[src/rtl/uart_pwm_pkg.sv]
// Shared constants and types for the UART command path feeding the PWM generator.
package uart_pwm_pkg;

  localparam logic [7:0] AsciiCr  = 8'h0D;
  localparam logic [7:0] AsciiLf  = 8'h0A;
  localparam logic [7:0] AsciiFUp = 8'h46;
  localparam logic [7:0] AsciiFLo = 8'h66;
  localparam logic [7:0] AsciiDUp = 8'h44;
  localparam logic [7:0] AsciiDLo = 8'h64;
  localparam logic [7:0] Ascii0   = 8'h30;
  localparam logic [7:0] Ascii9   = 8'h39;

  localparam int unsigned DutyMax = 100;

  typedef enum logic [1:0] {
    StIdle,
    StGetF,
    StGetD,
    StDiscard
  } state_e;

  function automatic logic is_term(input logic [7:0] b);
    return (b == AsciiCr) || (b == AsciiLf);
  endfunction

  function automatic logic is_digit(input logic [7:0] b);
    return (b >= Ascii0) && (b <= Ascii9);
  endfunction

endpackage

[src/rtl/dec_accum.sv]
// Decimal accumulator: value = value*10 + digit per accepted digit, with sticky overflow
// on either value width or digit count.
module dec_accum #(
  parameter int unsigned Width     = 32,
  parameter int unsigned MaxDigits = 10,
  parameter int unsigned NdigW     = 4
) (
  input  logic             clk,
  input  logic             rst,
  input  logic             clear,
  input  logic             digit_valid,
  input  logic [3:0]       digit,
  output logic [Width-1:0] value,
  output logic [NdigW-1:0] ndig,
  output logic             ovf
);

  logic [Width-1:0] value_q;
  logic [NdigW-1:0] ndig_q;
  logic             ovf_q;
  logic [Width+3:0] prod;
  logic             ndig_full;

  // x10 as shift-and-add in a widened datapath so the carry-out is observable
  assign prod = ({4'b0000, value_q} << 3) + ({4'b0000, value_q} << 1)
              + {{Width{1'b0}}, digit};
  assign ndig_full = (ndig_q == NdigW'(MaxDigits));

  always_ff @(posedge clk) begin
    if (rst || clear) begin
      value_q <= '0;
      ndig_q  <= '0;
      ovf_q   <= 1'b0;
    end else if (digit_valid) begin
      value_q <= prod[Width-1:0];
      if (!ndig_full) begin
        ndig_q <= ndig_q + 1'b1;
      end
      if ((prod[Width+3:Width] != 4'd0) || ndig_full) begin
        ovf_q <= 1'b1;
      end
    end
  end

  assign value = value_q;
  assign ndig  = ndig_q;
  assign ovf   = ovf_q;

endmodule

[src/rtl/uart_cmd_ctrl.sv]
// Parses "F<dec>" / "D<dec>" lines from the UART byte stream, commits PWM frequency/duty and
// emits one OK/ERR response per terminated non-empty line.
module uart_cmd_ctrl
  import uart_pwm_pkg::*;
#(
  parameter int unsigned FREQ_W       = 32,
  parameter int unsigned FREQ_DEFAULT = 1000,
  parameter int unsigned FREQ_MAX     = 100000,
  parameter int unsigned DUTY_DEFAULT = 50,
  parameter int unsigned MAX_DIGITS   = 10
) (
  input  logic              clk_50mhz,
  input  logic              rst,
  input  logic [7:0]        rx_data,
  input  logic              rx_valid,
  output logic [FREQ_W-1:0] freq_hz,
  output logic [6:0]        duty_pct,
  output logic              cfg_update,
  output logic              resp_valid,
  output logic              resp_ok,
  output logic              busy
);

  localparam int unsigned NdigW = $clog2(MAX_DIGITS + 1);

  state_e            state_q, state_d;
  logic [FREQ_W-1:0] freq_q, freq_d;
  logic [6:0]        duty_q, duty_d;
  logic              cfg_update_q, cfg_update_d;
  logic              resp_valid_q, resp_valid_d;
  logic              resp_ok_q, resp_ok_d;

  logic              acc_clear;
  logic              acc_digit_valid;
  logic [FREQ_W-1:0] acc_value;
  logic [NdigW-1:0]  acc_ndig;
  logic              acc_ovf;
  logic              acc_good;
  logic              freq_ok;
  logic              duty_ok;

  dec_accum #(
    .Width    (FREQ_W),
    .MaxDigits(MAX_DIGITS),
    .NdigW    (NdigW)
  ) u_dec_accum (
    .clk        (clk_50mhz),
    .rst        (rst),
    .clear      (acc_clear),
    .digit_valid(acc_digit_valid),
    .digit      (rx_data[3:0]),
    .value      (acc_value),
    .ndig       (acc_ndig),
    .ovf        (acc_ovf)
  );

  assign acc_good = (acc_ndig != '0) && !acc_ovf;
  assign freq_ok  = acc_good && (acc_value != '0) && (acc_value <= FREQ_W'(FREQ_MAX));
  assign duty_ok  = acc_good && (acc_value <= FREQ_W'(DutyMax));

  always_comb begin
    state_d         = state_q;
    freq_d          = freq_q;
    duty_d          = duty_q;
    cfg_update_d    = 1'b0;
    resp_valid_d    = 1'b0;
    resp_ok_d       = 1'b0;
    acc_clear       = 1'b0;
    acc_digit_valid = 1'b0;

    if (rx_valid) begin
      unique case (state_q)
        StIdle: begin
          if (rx_data == AsciiFUp || rx_data == AsciiFLo) begin
            state_d   = StGetF;
            acc_clear = 1'b1;
          end else if (rx_data == AsciiDUp || rx_data == AsciiDLo) begin
            state_d   = StGetD;
            acc_clear = 1'b1;
          end else if (!is_term(rx_data)) begin
            state_d = StDiscard;
          end
        end
        StGetF, StGetD: begin
          if (is_digit(rx_data)) begin
            acc_digit_valid = 1'b1;
          end else if (is_term(rx_data)) begin
            state_d      = StIdle;
            resp_valid_d = 1'b1;
            if (state_q == StGetF) begin
              if (freq_ok) begin
                resp_ok_d    = 1'b1;
                freq_d       = acc_value;
                cfg_update_d = (acc_value != freq_q);
              end
            end else if (duty_ok) begin
              resp_ok_d    = 1'b1;
              duty_d       = acc_value[6:0];
              cfg_update_d = (acc_value[6:0] != duty_q);
            end
          end else begin
            state_d = StDiscard;
          end
        end
        StDiscard: begin
          if (is_term(rx_data)) begin
            state_d      = StIdle;
            resp_valid_d = 1'b1;
          end
        end
        default: state_d = StIdle;
      endcase
    end
  end

  always_ff @(posedge clk_50mhz) begin
    if (rst) begin
      state_q      <= StIdle;
      freq_q       <= FREQ_W'(FREQ_DEFAULT);
      duty_q       <= 7'(DUTY_DEFAULT);
      cfg_update_q <= 1'b0;
      resp_valid_q <= 1'b0;
      resp_ok_q    <= 1'b0;
    end else begin
      state_q      <= state_d;
      freq_q       <= freq_d;
      duty_q       <= duty_d;
      cfg_update_q <= cfg_update_d;
      resp_valid_q <= resp_valid_d;
      resp_ok_q    <= resp_ok_d;
    end
  end

  assign freq_hz    = freq_q;
  assign duty_pct   = duty_q;
  assign cfg_update = cfg_update_q;
  assign resp_valid = resp_valid_q;
  assign resp_ok    = resp_ok_q;
  assign busy       = (state_q != StIdle);

endmodule

[config.mk]
export PLATFORM = asap7
export DESIGN_NAME = uart_cmd_ctrl
export DESIGN_NICKNAME = d
export VERILOG_FILES = /design/src/rtl/uart_pwm_pkg.sv /design/src/rtl/dec_accum.sv /design/src/rtl/uart_cmd_ctrl.sv
export SDC_FILE = /design/constraint.sdc
export NUM_CORES = 1
export LEC_CHECK = 0
export ABC_AREA = 1
export BUFFER_PORTS_ARGS = -buffer_cell BUFx4_ASAP7_75t_R
export CORE_AREA = 1 1 23.3 23.5
export CORNER = TC
export DETAILED_ROUTE_END_ITERATION = 10
export DIE_AREA = 0 0 24.3 24.5
export GPL_ROUTABILITY_DRIVEN = 0
export HOLD_SLACK_MARGIN = 10.0
export SLEW_MARGIN = 20
export SYNTH_ARGS = -nofsm -noshare
export SYNTH_HDL_FRONTEND = slang
export SYNTH_HIERARCHICAL = 1
export SYNTH_MINIMUM_KEEP_SIZE = 0
export SYNTH_SLANG_ARGS = --single-unit
[constraint.sdc]
# times in ps, capacitances in fF
create_clock -name clk_50mhz -period 760 [get_ports clk_50mhz]
set_clock_uncertainty 10 [all_clocks]
set_input_delay 38 -clock clk_50mhz [delete_from_list [all_inputs] [get_ports clk_50mhz]]
set_output_delay 38 -clock clk_50mhz [all_outputs]
set_load 2 [all_outputs]
Word level (Yosys, flattened, before mapping)
Index checks and enable logic that the tools add are counted.

Output and inout port bits: 43. Word-level logic and storage cells: 84. Input port bits: 11. Bits in registers: 81.

$add $sub $neg: 3. Mux-type cells: 23. Bitwise operators: 6. Magnitude comparators: 4. Equal/unequal tests: 15. Reduce and logical (&&, ||, !) cells: 24.

Operators with widths (count): $add A35 B33 Y36 (1); $add A36 B4 Y36 (1); $eq A8 B7 Y1 const B (4); $le A32 B17 Y1 const B (1); $le A32 B7 Y1 const B (1); $ne A32 B32 Y1 (1); $reduce_bool A32 Y1 (1); $eq A8 B4 Y1 const B (2); $mux W1 (15); $mux W2 (6); $reduce_and A6 Y1 (2); $ge A8 B6 Y1 const B (1); $le A8 B6 Y1 const B (1); $reduce_bool A4 Y1 (2); $ne A7 B7 Y1 (1); $not A1 Y1 (6); $pmux W2 S3 (1); $logic_and A1 B1 Y1 (5); $logic_or A1 B1 Y1 (5); $reduce_or A5 Y1 (1); $add A4 B1 Y4 const B (1); $eq A2 B2 Y1 const B (2); $eq A4 B4 Y1 const B (1); $ne A2 B2 Y1 const B (2); 9 further kinds (11).

Logic depth before layout (Yosys ltp)
Gate-level depths: netlist of the first run.

Depth in word-level cells: 7. Depth in mapped cells: 16. Depth with buffers taken out: 16.

Hierarchy
The synthesis of the first run kept the hierarchy.

Modules (own cells, without submodules): dec_accum (sequential area each 10.789 µm², area each 71.996 µm², cells an instance 650, times used 1); uart_cmd_ctrl (sequential area each 12.830 µm², area each 50.330 µm², cells an instance 416, times used 1).

Least setup slack after synthesis of the first run
OpenSTA, ideal clock, no wires.

Kind: reg-to-reg. From: register u_dec_accum.value_q[21], in the netlist u_dec_accum/value[21]. To: register u_dec_accum.ovf_q, in the netlist u_dec_accum/ovf. Arrival time: 394.2 ps. Library setup time: 21.2 ps. Path slack: 334.6 ps. Stages on the path, launching flop included: 15. Clock period less this slack: 425.4 ps. Data required time: 728.8 ps. Path buffers: 0. Cell sequence: DFFHQNx1 INVx1 FAx1 INVx1 NAND2x1 NOR2x1 AND2x2 NAND2x1 AOI21x1 INVx1 AOI21x1 NOR2x1 NAND2x1 OAI21x1 AOI21x1.

Longest elaborated chain between the ends: 5.

Ends and longest elaborated chain: start, declared (line dec_accum.sv:18) `logic [Width-1:0] value_q;`; start signal, assigned (line dec_accum.sv:35) `value_q <= prod[Width-1:0];`; $add A35 B33 Y36 (line dec_accum.sv:25) `assign prod = ({4'b0000, value_q} << 3) + ({4'b0000, value_q} << 1)`; $add A36 B4 Y36 (line dec_accum.sv:26) `+ {{Width{1'b0}}, digit};`; $reduce_bool A4 Y1 (line dec_accum.sv:39) `if ((prod[Width+3:Width] != 4'd0) || ndig_full) begin`; $logic_or A1 B1 Y1 (line dec_accum.sv:39); $reduce_and A2 Y1 (no source line); end signal, assigned (line dec_accum.sv:33) `ovf_q <= 1'b0;`; end signal, assigned (line dec_accum.sv:40) `ovf_q <= 1'b1;`; end, declared (line dec_accum.sv:20) `logic ovf_q;`.

No other way between the ends. A chain may end at the register's enable or synchronous reset.

Worst setup path after layout of the first run
Same ends and word-level chain as after synthesis.

==> results of run 1 <==
-- layout make-up --
class / instances / area (sq um)
Inverter: 193 / 8.661
Fill cell: 2234 / 366.4
Clock inverter: 5 / 0.7144
Timing Repair Buffer: 58 / 5.876
Clock buffer: 11 / 2.216
Multi-Input combinational cell: 753 / 86.26
Sequential cell: 81 / 23.62
Tap cell: 166 / 4.841
-- metrics by stage --
stage | instance area, sq um | cells
6_report | 132.2 | 1267
5_1_grt | 132.2 | 1267
4_1_cts | 132.2 | 1267
3_5_place_dp | 129.1 | 1249
3_3_place_gp | 129.1 | 1249
2_1_floorplan | 122.3 | 1066
-- how the worst min path moves through the flow --
stage                                         to  slack (ps)
2_1_floorplan  u_dec_accum/value[0]$_SDFFE_PP0P_          39
3_3_place_gp        u_dec_accum/ovf$_SDFFE_PP0P_          46
3_5_place_dp        u_dec_accum/ovf$_SDFFE_PP0P_          44
4_1_cts                  state_q[1]$_SDFFE_PP0P_          14
5_1_grt                  state_q[1]$_SDFFE_PP0P_          14
6_report                 state_q[1]$_SDFFE_PP0P_          17
-- power groups by stage --
| stage | clock, mW | sequential [mW] | combinational, mW |
|---|---|---|---|
| 6_report | 0.117 | 0.129 | 0.0327 |
| 5_1_grt | 0.122 | 0.129 | 0.0344 |
| 4_1_cts | 0.118 | 0.129 | 0.0329 |
| 3_5_place_dp | 0 | 0.134 | 0.0327 |
| 3_3_place_gp | 0 | 0.134 | 0.0326 |
| 2_1_floorplan | 0 | 0.133 | 0.0288 |
-- worst max-delay path, cell delays in order (launching register included) --
cell and delay [ps]:
DFFHQNx1 73, INVx1 44, FAx1 101, INVx1 45
NAND2x1 25, NOR2x1 20, AND2x2 24, NAND2x1 11
AOI21x1 19, INVx1 13, AOI21x1 14, NOR2x1 13
NAND2x1 16, OAI21x1 12, AOI21x1 15
-- cell families after synthesis --
family | after synthesis | share of synthesized area [%]
AO/OA/AOI/OAI | 256 | 23.28
buffers and inverters | 232 | 10.18
flip-flops | 81 | 19.31
XOR/XNOR | 129 | 17.02
AND/OR/NAND/NOR | 364 | 29.61
adder cells (fa/ha/maj) | 4 | 0.6079
-- cell usage in the layout, fill, tap and decap left out, drive strengths merged, types with 22 or more instances in the layout --
master	count
INV	197
NAND2	145
NOR2	140
XOR2	107
DFFHQN	81
AOI21	75
OA21	70
OAI21	69
BUF	69
AO21	25
NOR3	24
AND2	23
XNOR2	22
-- cells in the mapped netlist, drive strengths merged (11+ instances only) --
| cell type | n |
|---|---|
| NOR3 | 24 |
| AO21 | 25 |
| OA21 | 70 |
| XOR2 | 107 |
| OAI21 | 69 |
| AOI21 | 75 |
| INV | 193 |
| DFFHQN | 81 |
| NAND3 | 11 |
| NAND2 | 145 |
| XNOR2 | 22 |
| NOR2 | 140 |
| AND2 | 23 |
| BUF | 39 |
-- sequential cells by signal, indices dropped and copies added, names as in the netlist --
register	flops
freq_hz	32
u_dec_accum/value	32
duty_pct	7
u_dec_accum/ndig	4
state_q	2
cfg_update	1
resp_ok	1
resp_valid	1
u_dec_accum/ovf	1
-- routing by layer --
layer	part of all wire, %	track usage [%]
M2	43	12.42
M3	49	10.61
M4	6.1	1.451
M5	1.5	0.9623
M6	0	0
M7	0	0
-- repair_timing --
action,in CTS,in global routing
hold endpoints to repair,2,0
hold buffers,2,0
resized for setup,0,0
==> impl_metrics.tcl, run 1 <==
set metrics [dict create \
    crit_end "u_dec_accum/ovf$_SDFFE_PP0P_" \
    wl_m4_um 152 \
    area_delta_synth_final_pct 8.057 \
    post-cts-setup-buffers 0 \
    syn_inst 1066 \
    final.setup.worst_slack_ps 292.1 \
    hold_path.class "in -> reg" \
    wl_per_cell_um 1.962 \
    cts_buffers 9 \
    cp.arrival_ps 504 \
    viasPerCell 6.380 \
    clk_pin_slew_worst_paths_ps 19 \
    ys_top_cells_by_area "DFFHQNx1, XOR2x2, NAND2x1, NOR2x1, AOI21x1" \
    dp_hpwl_mm 2.075 \
    min_from "rx_data[1]" \
    holdPathStages 3 \
    p_int_mw 0.2040 \
    dr_wl_m3_mm 1.224 \
    drv_slew 0 \
    startpoint "u_dec_accum/value[21]$_SDFFE_PP0P_" \
    fp.dieW_um 24.30 \
    ys_seq_area_share_pct 19.31 \
    yosysUniqueCellTypes 38 \
    die_area_sq_um 595.4 \
    drcViolationCount 0 \
    place_ws_ps 292.3 \
    setup_tns_ps 0 \
    status "finished clean" \
    post-route-period-util_pct 61.56 \
    fin_util_pct 26.51 \
    irDropWorstVdd_uv 1072 \
    synth_seq_cells 81 \
    hold_slack_ps 16.55 \
    yosysTopAreaCell "DFFHQNx1" \
    power.share.clock_pct 41.9 \
    timing.fmax_ghz 2.137 \
    avgSynthCellArea_sq_um 0.1148 \
    final_nets 1110 \
    p_sw_share_pct 26.64 \
    antenna_cells 0 \
    grt_first_pass_wirelength_mm 3.936 \
    drt_wl_total_mm 2.486 \
    drv_cap 0 \
    die_h_um 24.50 \
    num_rows 83 \
    p_comb_share_pct 11.8 \
    htreeDepth 3 \
    synthesis.nets 1080 \
    cts_buffer_depth 2 \
    drive_gt1_share_pct 30.52 \
    cp_max_fo 5 \
    ys_async_sr_fraction_pct 0 \
    start_util_pct 24.53 \
    io_buffers 53 \
    drtIter0Drc 137 \
    grt_usage_pct 5.252 \
    hold_viol 0 \
    rrSetupSlack_ps 292 \
    drt_first_pass_iters 4 \
    critPathLaunchType "register" \
    synth_ff_type "DFFHQNx1" \
    synth_top_area_share_pct 19.31 \
    cts-root-buf "BUFx8" \
    clk_latency_ps 58 \
    cts_tree "done" \
    rsz0062_at_grt "false" \
    worst_pin_slew_ps 226.5 \
    period_needed_ps 467.9 \
    leakagePower_nw 134.9 \
    grt_pass1_vias 7678 \
    antenna_left 0 \
    worst_setup_path_end_kind "register" \
    max-slew-margin-rel_pct 29.23 \
    ios 54 \
    grt_max_degree 35 \
    ys_warn_count 33 \
    r2r-end "u_dec_accum/ovf$_SDFFE_PP0P_" \
    powerDensity_mw_per_mm2 2105 \
    syn_area_sq_um 122.3 \
    setup_viol 0 \
    num_vias 8084 \
    p_sw_mw 0.07412 \
    r2r_start "u_dec_accum/value[21]$_SDFFE_PP0P_" \
    seqPwrFrac_pct 46.4 \
    cts_sinks 81 \
    wl_m2_mm 1.072 \
    worst_r2r_path_depth 14 \
    path_class "reg -> reg" \
    finalPower_mw 0.2783 \
    placeableCoreArea_sq_um 498.6 \
    overflow 0 \
    required_ps 796 \
]
(Power assumes the default switching activity.)
==> inputs of run 2 (changes only) <==
ABC_AREA = 0   (was 1)
clock period = 410 ps   (was 760 ps; I/O delays follow)
==> impl_metrics.tcl, run 2 <==
set metrics [dict create \
    status "finished with violations" \
    violations "setup timing" \
    dp_hpwl_mm 2.380 \
    die_h_um 24.50 \
    cts_sinks 81 \
    wl_per_cell_um 2.178 \
    cts_tree "done" \
    drv_slew 0 \
    num_vias 9655 \
    syn_area_sq_um 122.4 \
    grt_usage_pct 6.071 \
    drv_cap 0 \
    die_area_sq_um 595.4 \
    multi_input_area_sq_um 87.92 \
    cp_max_fo 5 \
    rrSetupSlack_ps -24 \
    area_delta_synth_final_pct 18.55 \
    synth_ff_type "DFFHQNx1" \
    start_util_pct 24.54 \
    powerDensity_mw_per_mm2 3507 \
    cp.arrival_ps 469 \
    finalPower_mw 0.5087 \
    cts_buffer_depth 2 \
    htreeDepth 3 \
    layoutNonFillerInstCount 1369 \
    grt_first_pass_wirelength_mm 4.560 \
    fp.dieW_um 24.30 \
    clk_latency_ps 58 \
    critPathLaunchType "register" \
    place_area_sq_um 141.3 \
    grt_max_degree 35 \
    yosysTopAreaCell "DFFHQNx1" \
    cts-root-buf "BUFx8" \
    layout_common_cells "BUFx3, INVx1, XNOR2x2, NAND2x1, DFFHQNx1" \
    drt_first_pass_iters 4 \
    hold_path.class "in -> reg" \
    synthTopCellsByCount "INVx1, XNOR2x2, NAND2x1" \
    viasPerCell 7.053 \
    antenna_left 0 \
    synth_top_area_share_pct 19.30 \
    synth_seq_cells 81 \
    worst_setup_path_end_kind "register" \
    yosysUniqueCellTypes 49 \
    period_needed_ps 433.8 \
    worst_pin_slew_ps 186.1 \
    max-slew-margin-rel_pct 41.84 \
    ys_top_cells_by_area "DFFHQNx1, XNOR2x2, NAND2x1, AO21x1, XOR2x2" \
    placeableCoreArea_sq_um 498.6 \
    ys_warn_count 33 \
    setup_viol 15 \
    r2r-end "u_dec_accum/ovf$_SDFFE_PP0P_" \
    hold_slack_ps 24.01 \
    layout_commonest_cell "BUFx3" \
    rsz0062_at_grt "true" \
    leakagePower_nw 179.1 \
    crit_end "u_dec_accum/ovf$_SDFFE_PP0P_" \
    place_ws_ps -30.73 \
    fill_cells 2251 \
    final_nets 1213 \
    grt_pass1_vias 8757 \
    hold_viol 0 \
    seqCellArea_sq_um 23.62 \
    cts_buffers 9 \
    startpoint "u_dec_accum/value[2]$_SDFFE_PP0P_" \
    drive_gt1_share_pct 48.13 \
    fin_util_pct 29.10 \
    ios 54 \
    ys_async_sr_fraction_pct 0 \
    setup_tns_ps -129.2 \
    irDropWorstVdd_uv 1700 \
    drcViolationCount 0 \
    drt_wl_total_mm 2.982 \
    stdcell_area_sq_um 145.1 \
    final.setup.worst_slack_ps -23.81 \
    required_ps 445 \
    drtIter0Drc 196 \
    r2r_start "u_dec_accum/value[2]$_SDFFE_PP0P_" \
    overflow 0 \
    synthesis.nets 1061 \
    yosysMostFrequentCell "INVx1" \
    ys_seq_area_share_pct 19.30 \
    placed_cells 1344 \
    clk_pin_slew_worst_paths_ps 19 \
    post-route-period-util_pct 105.8 \
    worst_r2r_path_depth 11 \
    num_rows 83 \
    timing.fmax_ghz 2.305 \
    avgSynthCellArea_sq_um 0.1169 \
    syn_inst 1047 \
    io_buffers 53 \
    path_class "reg -> reg" \
    antenna_cells 0 \
]
## run 2: changes by cell type after synthesis, moves of 39 or more
cell and change:
NAND2x1 -53, AO21x1 +46, NOR2x1 -71, OA211x2 +39, XNOR2x2 +66, OR3x1 +45, AND3x1 +43, XOR2x2 -68
OAI21x1 -52, AOI21x1 -66, INVx1 -68
## run 2: area by class of cell
cell class	count	area share, %
clock inverter	3	0.5126
multi-input combinational	780	60.60
sequential	81	16.28
clock buffer	12	1.508
inverter	121	3.739
tap	166	3.337
timing repair buffer	206	14.02
## run 2: routing by layer
metal	wire length, um	vias up	global-route usage (%)
M1	-	3874	-
M2	1235	5301	14.08
M3	1496	437	12.66
M4	215	43	1.856
M5	35	0	0.7149
M6	0	0	0
M7	0	-	0
## run 2: cells by family (layout without fill, tap and decap cells)
logic type,after synthesis,count (layout),share of synthesized area [%]
buffers and inverters,186,342,8.865
adder cells (fa/ha/maj),27,27,3.074
AND/OR/NAND/NOR,392,392,30.00
flip-flops,81,81,19.30
AO/OA/AOI/OAI,241,241,23.01
XOR/XNOR,120,120,15.75
## run 2: timing repair
item,CTS,global route
setup endpoints to repair,15,19
pin swaps,12,6
gates resized for setup,0,1
hold endpoints to repair,6,0
hold buffers,6,0
setup buffers,3,2
## run 2: worst max-delay path: stages, from the launching register on
cell and delay (ps):
DFFHQNx1 62, FAx1 37, XNOR2x2 45, XNOR2x2 31
AOI22x1 13, AO221x1 38, NAND3x1 20, AO221x2 40
AO211x2 37, AO211x2 29, AO221x1 28, OA31x2 29
## run 2: power breakdown
part	switching (mW)	internal [mW]	leakage, nW
Clock	0.0986	0.110	3.48
Combinational	0.0323	0.0301	158
Sequential	0.00168	0.236	17.7
Total	0.133	0.376	179
## run 2: how the worst min path moves through the flow
stage,start,end,slack [ps],cells past startpoint
2_1_floorplan,rst,u_dec_accum/value[31]$_SDFFE_PP0P_,25,2
3_3_place_gp,freq_hz[31]$_SDFFE_PP0P_,freq_hz[31]$_SDFFE_PP0P_,48,1
3_5_place_dp,freq_hz[31]$_SDFFE_PP0P_,freq_hz[31]$_SDFFE_PP0P_,48,1
4_1_cts,rx_valid,resp_valid$_SDFF_PP0_,20,3
5_1_grt,rx_valid,resp_valid$_SDFF_PP0_,21,3
6_report,rx_valid,resp_valid$_SDFF_PP0_,24,3
==> inputs of run 3 (changes only) <==
TNS_END_PERCENT = 5   (was unset)
==> impl_metrics.tcl, run 3 (same netlist as run 2, synthesis figures left out) <==
set metrics [dict create \
    status "finished with violations" \
    violations "setup timing" \
    post-route-period-util_pct 105.1 \
    path_class "reg -> reg" \
    min_to "resp_valid$_SDFF_PP0_" \
    grt_pass1_vias 8804 \
    io_buffers 53 \
    viasPerCell 7.054 \
    num_vias 9657 \
    clk_latency_ps 58 \
    drv_slew 0 \
    cts_buffers 9 \
    finalPower_mw 0.5236 \
    rrSetupSlack_ps -21 \
    placed_cells 1346 \
    final.setup.worst_slack_ps -21.09 \
    place_ws_ps -31.39 \
    period_needed_ps 431.1 \
    timing.fmax_ghz 2.320 \
    required_ps 446 \
    overflow 0 \
    layoutNonFillerInstCount 1369 \
    drt_wl_total_mm 2.972 \
    fin_util_pct 29.14 \
    drt_first_pass_iters 4 \
    cts-root-buf "BUFx8" \
    startpoint "u_dec_accum/value[2]$_SDFFE_PP0P_" \
    layout_commonest_cell "BUFx3" \
    grt_first_pass_wirelength_mm 4.603 \
    placeableCoreArea_sq_um 498.6 \
    leakagePower_nw 179.4 \
    drcViolationCount 0 \
    r2r-end "u_dec_accum/ovf$_SDFFE_PP0P_" \
    htreeDepth 3 \
    clk_pin_slew_worst_paths_ps 20 \
    worst_setup_path_end_kind "register" \
    die_area_sq_um 595.4 \
    grt_usage_pct 6.083 \
    place_area_sq_um 141.5 \
    wl_per_cell_um 2.171 \
    setup_viol 13 \
    drive_gt1_share_pct 48.38 \
    final_nets 1212 \
    worst_r2r_path_depth 11 \
    die_h_um 24.50 \
    powerDensity_mw_per_mm2 3604 \
    ios 54 \
    start_util_pct 24.54 \
    hold_path.class "in -> reg" \
    max-slew-margin-rel_pct 43.29 \
    layout_common_cells "BUFx3, INVx1, XNOR2x2, NAND2x1, DFFHQNx1" \
    area_delta_synth_final_pct 18.73 \
    dp_hpwl_mm 2.388 \
    cts_buffer_depth 2 \
    stdcell_area_sq_um 145.3 \
    critPathLaunchType "register" \
    cp.arrival_ps 467 \
    setup_tns_ps -108.5 \
    rsz0062_at_grt "true" \
    antenna_left 0 \
    cts_sinks 81 \
    cp_max_fo 4 \
    irDropWorstVdd_uv 1814 \
    r2r_start "u_dec_accum/value[2]$_SDFFE_PP0P_" \
    hold_viol 0 \
    drv_cap 0 \
    hold_slack_ps 20.45 \
    holdPathStages 3 \
    grt_max_degree 33 \
    cts_tree "done" \
    fp.dieW_um 24.30 \
    num_rows 83 \
    worst_pin_slew_ps 181.5 \
    drtIter0Drc 174 \
    antenna_cells 0 \
    min_from "rx_valid" \
]
-- run 3: cell types whose count changed in the layout (fill, tap and decap cells not counted) --
| cell | before | now |
|---|---|---|
| AO22x1 | 7 | 6 |
| DFFHQNx1 | 81 | 79 |
| AO22x2 | 0 | 1 |
| BUFx24 | 0 | 1 |
| BUFx4f | 0 | 1 |
| BUFx3 | 119 | 118 |
| DFFHQNx2 | 0 | 2 |
| BUFx10 | 3 | 1 |
| INVx6 | 0 | 1 |
-- run 3: cell type report --
type,instances,area [sq um]
Timing Repair Buffer,205,20.25
Clock inverter,4,0.8602
Tap cell,166,4.841
Sequential cell,81,23.65
Fill cell,2289,353.3
Clock buffer,12,2.333
Inverter,121,5.424
Multi-Input combinational cell,780,87.93
-- run 3: report_power, final --
group          switching (mW)  leakage (nW)  total, mW  internal, mW
clock                   0.104          3.87      0.224         0.120
combinational          0.0315           158     0.0618        0.0302
sequential            0.00209          17.8      0.237         0.235
total                   0.137           179      0.524         0.386
-- run 3: worst max path at each step --
stage,endpoint,slack [ps],depth (start not counted)
finish,u_dec_accum/ovf$_SDFFE_PP0P_,-21,11
global route,u_dec_accum/ovf$_SDFFE_PP0P_,-36,11
CTS,u_dec_accum/ovf$_SDFFE_PP0P_,-20,11
detailed placement,u_dec_accum/ovf$_SDFFE_PP0P_,-31,11
global placement,u_dec_accum/ovf$_SDFFE_PP0P_,-31,11
floorplan,u_dec_accum/ovf$_SDFFE_PP0P_,-61,11
-- run 3: critical path: stages, from the launching register on --
cell	delay [ps]
DFFHQNx1	62
FAx1	36
XNOR2x2	46
XNOR2x2	32
AOI22x1	13
AO221x1	39
NAND3x1	16
AO221x2	40
AO211x2	37
AO211x2	30
AO221x1	28
OA31x2	28
-- run 3: metal layers --
metal  vias up  wire (um)  share of wire (%)  GRT usage [%]
M6           0          0                  0              0
M4          50        187                6.3          1.581
M2        5311       1267                 43          14.60
M3         423       1482                 50          12.46
M5           0         35                1.2         0.7424
M7           -          0                  0              0
M1        3873          -                  -              -
-- run 3: what timing repair did --
item	in CTS	in global routing
setup endpoints to repair	16	35
pin swaps	13	5
setup buffers	1	0
endpoints found under the hold margin	6	0
hold buffers	6	0
resized for setup	2	2
gates cloned	0	0
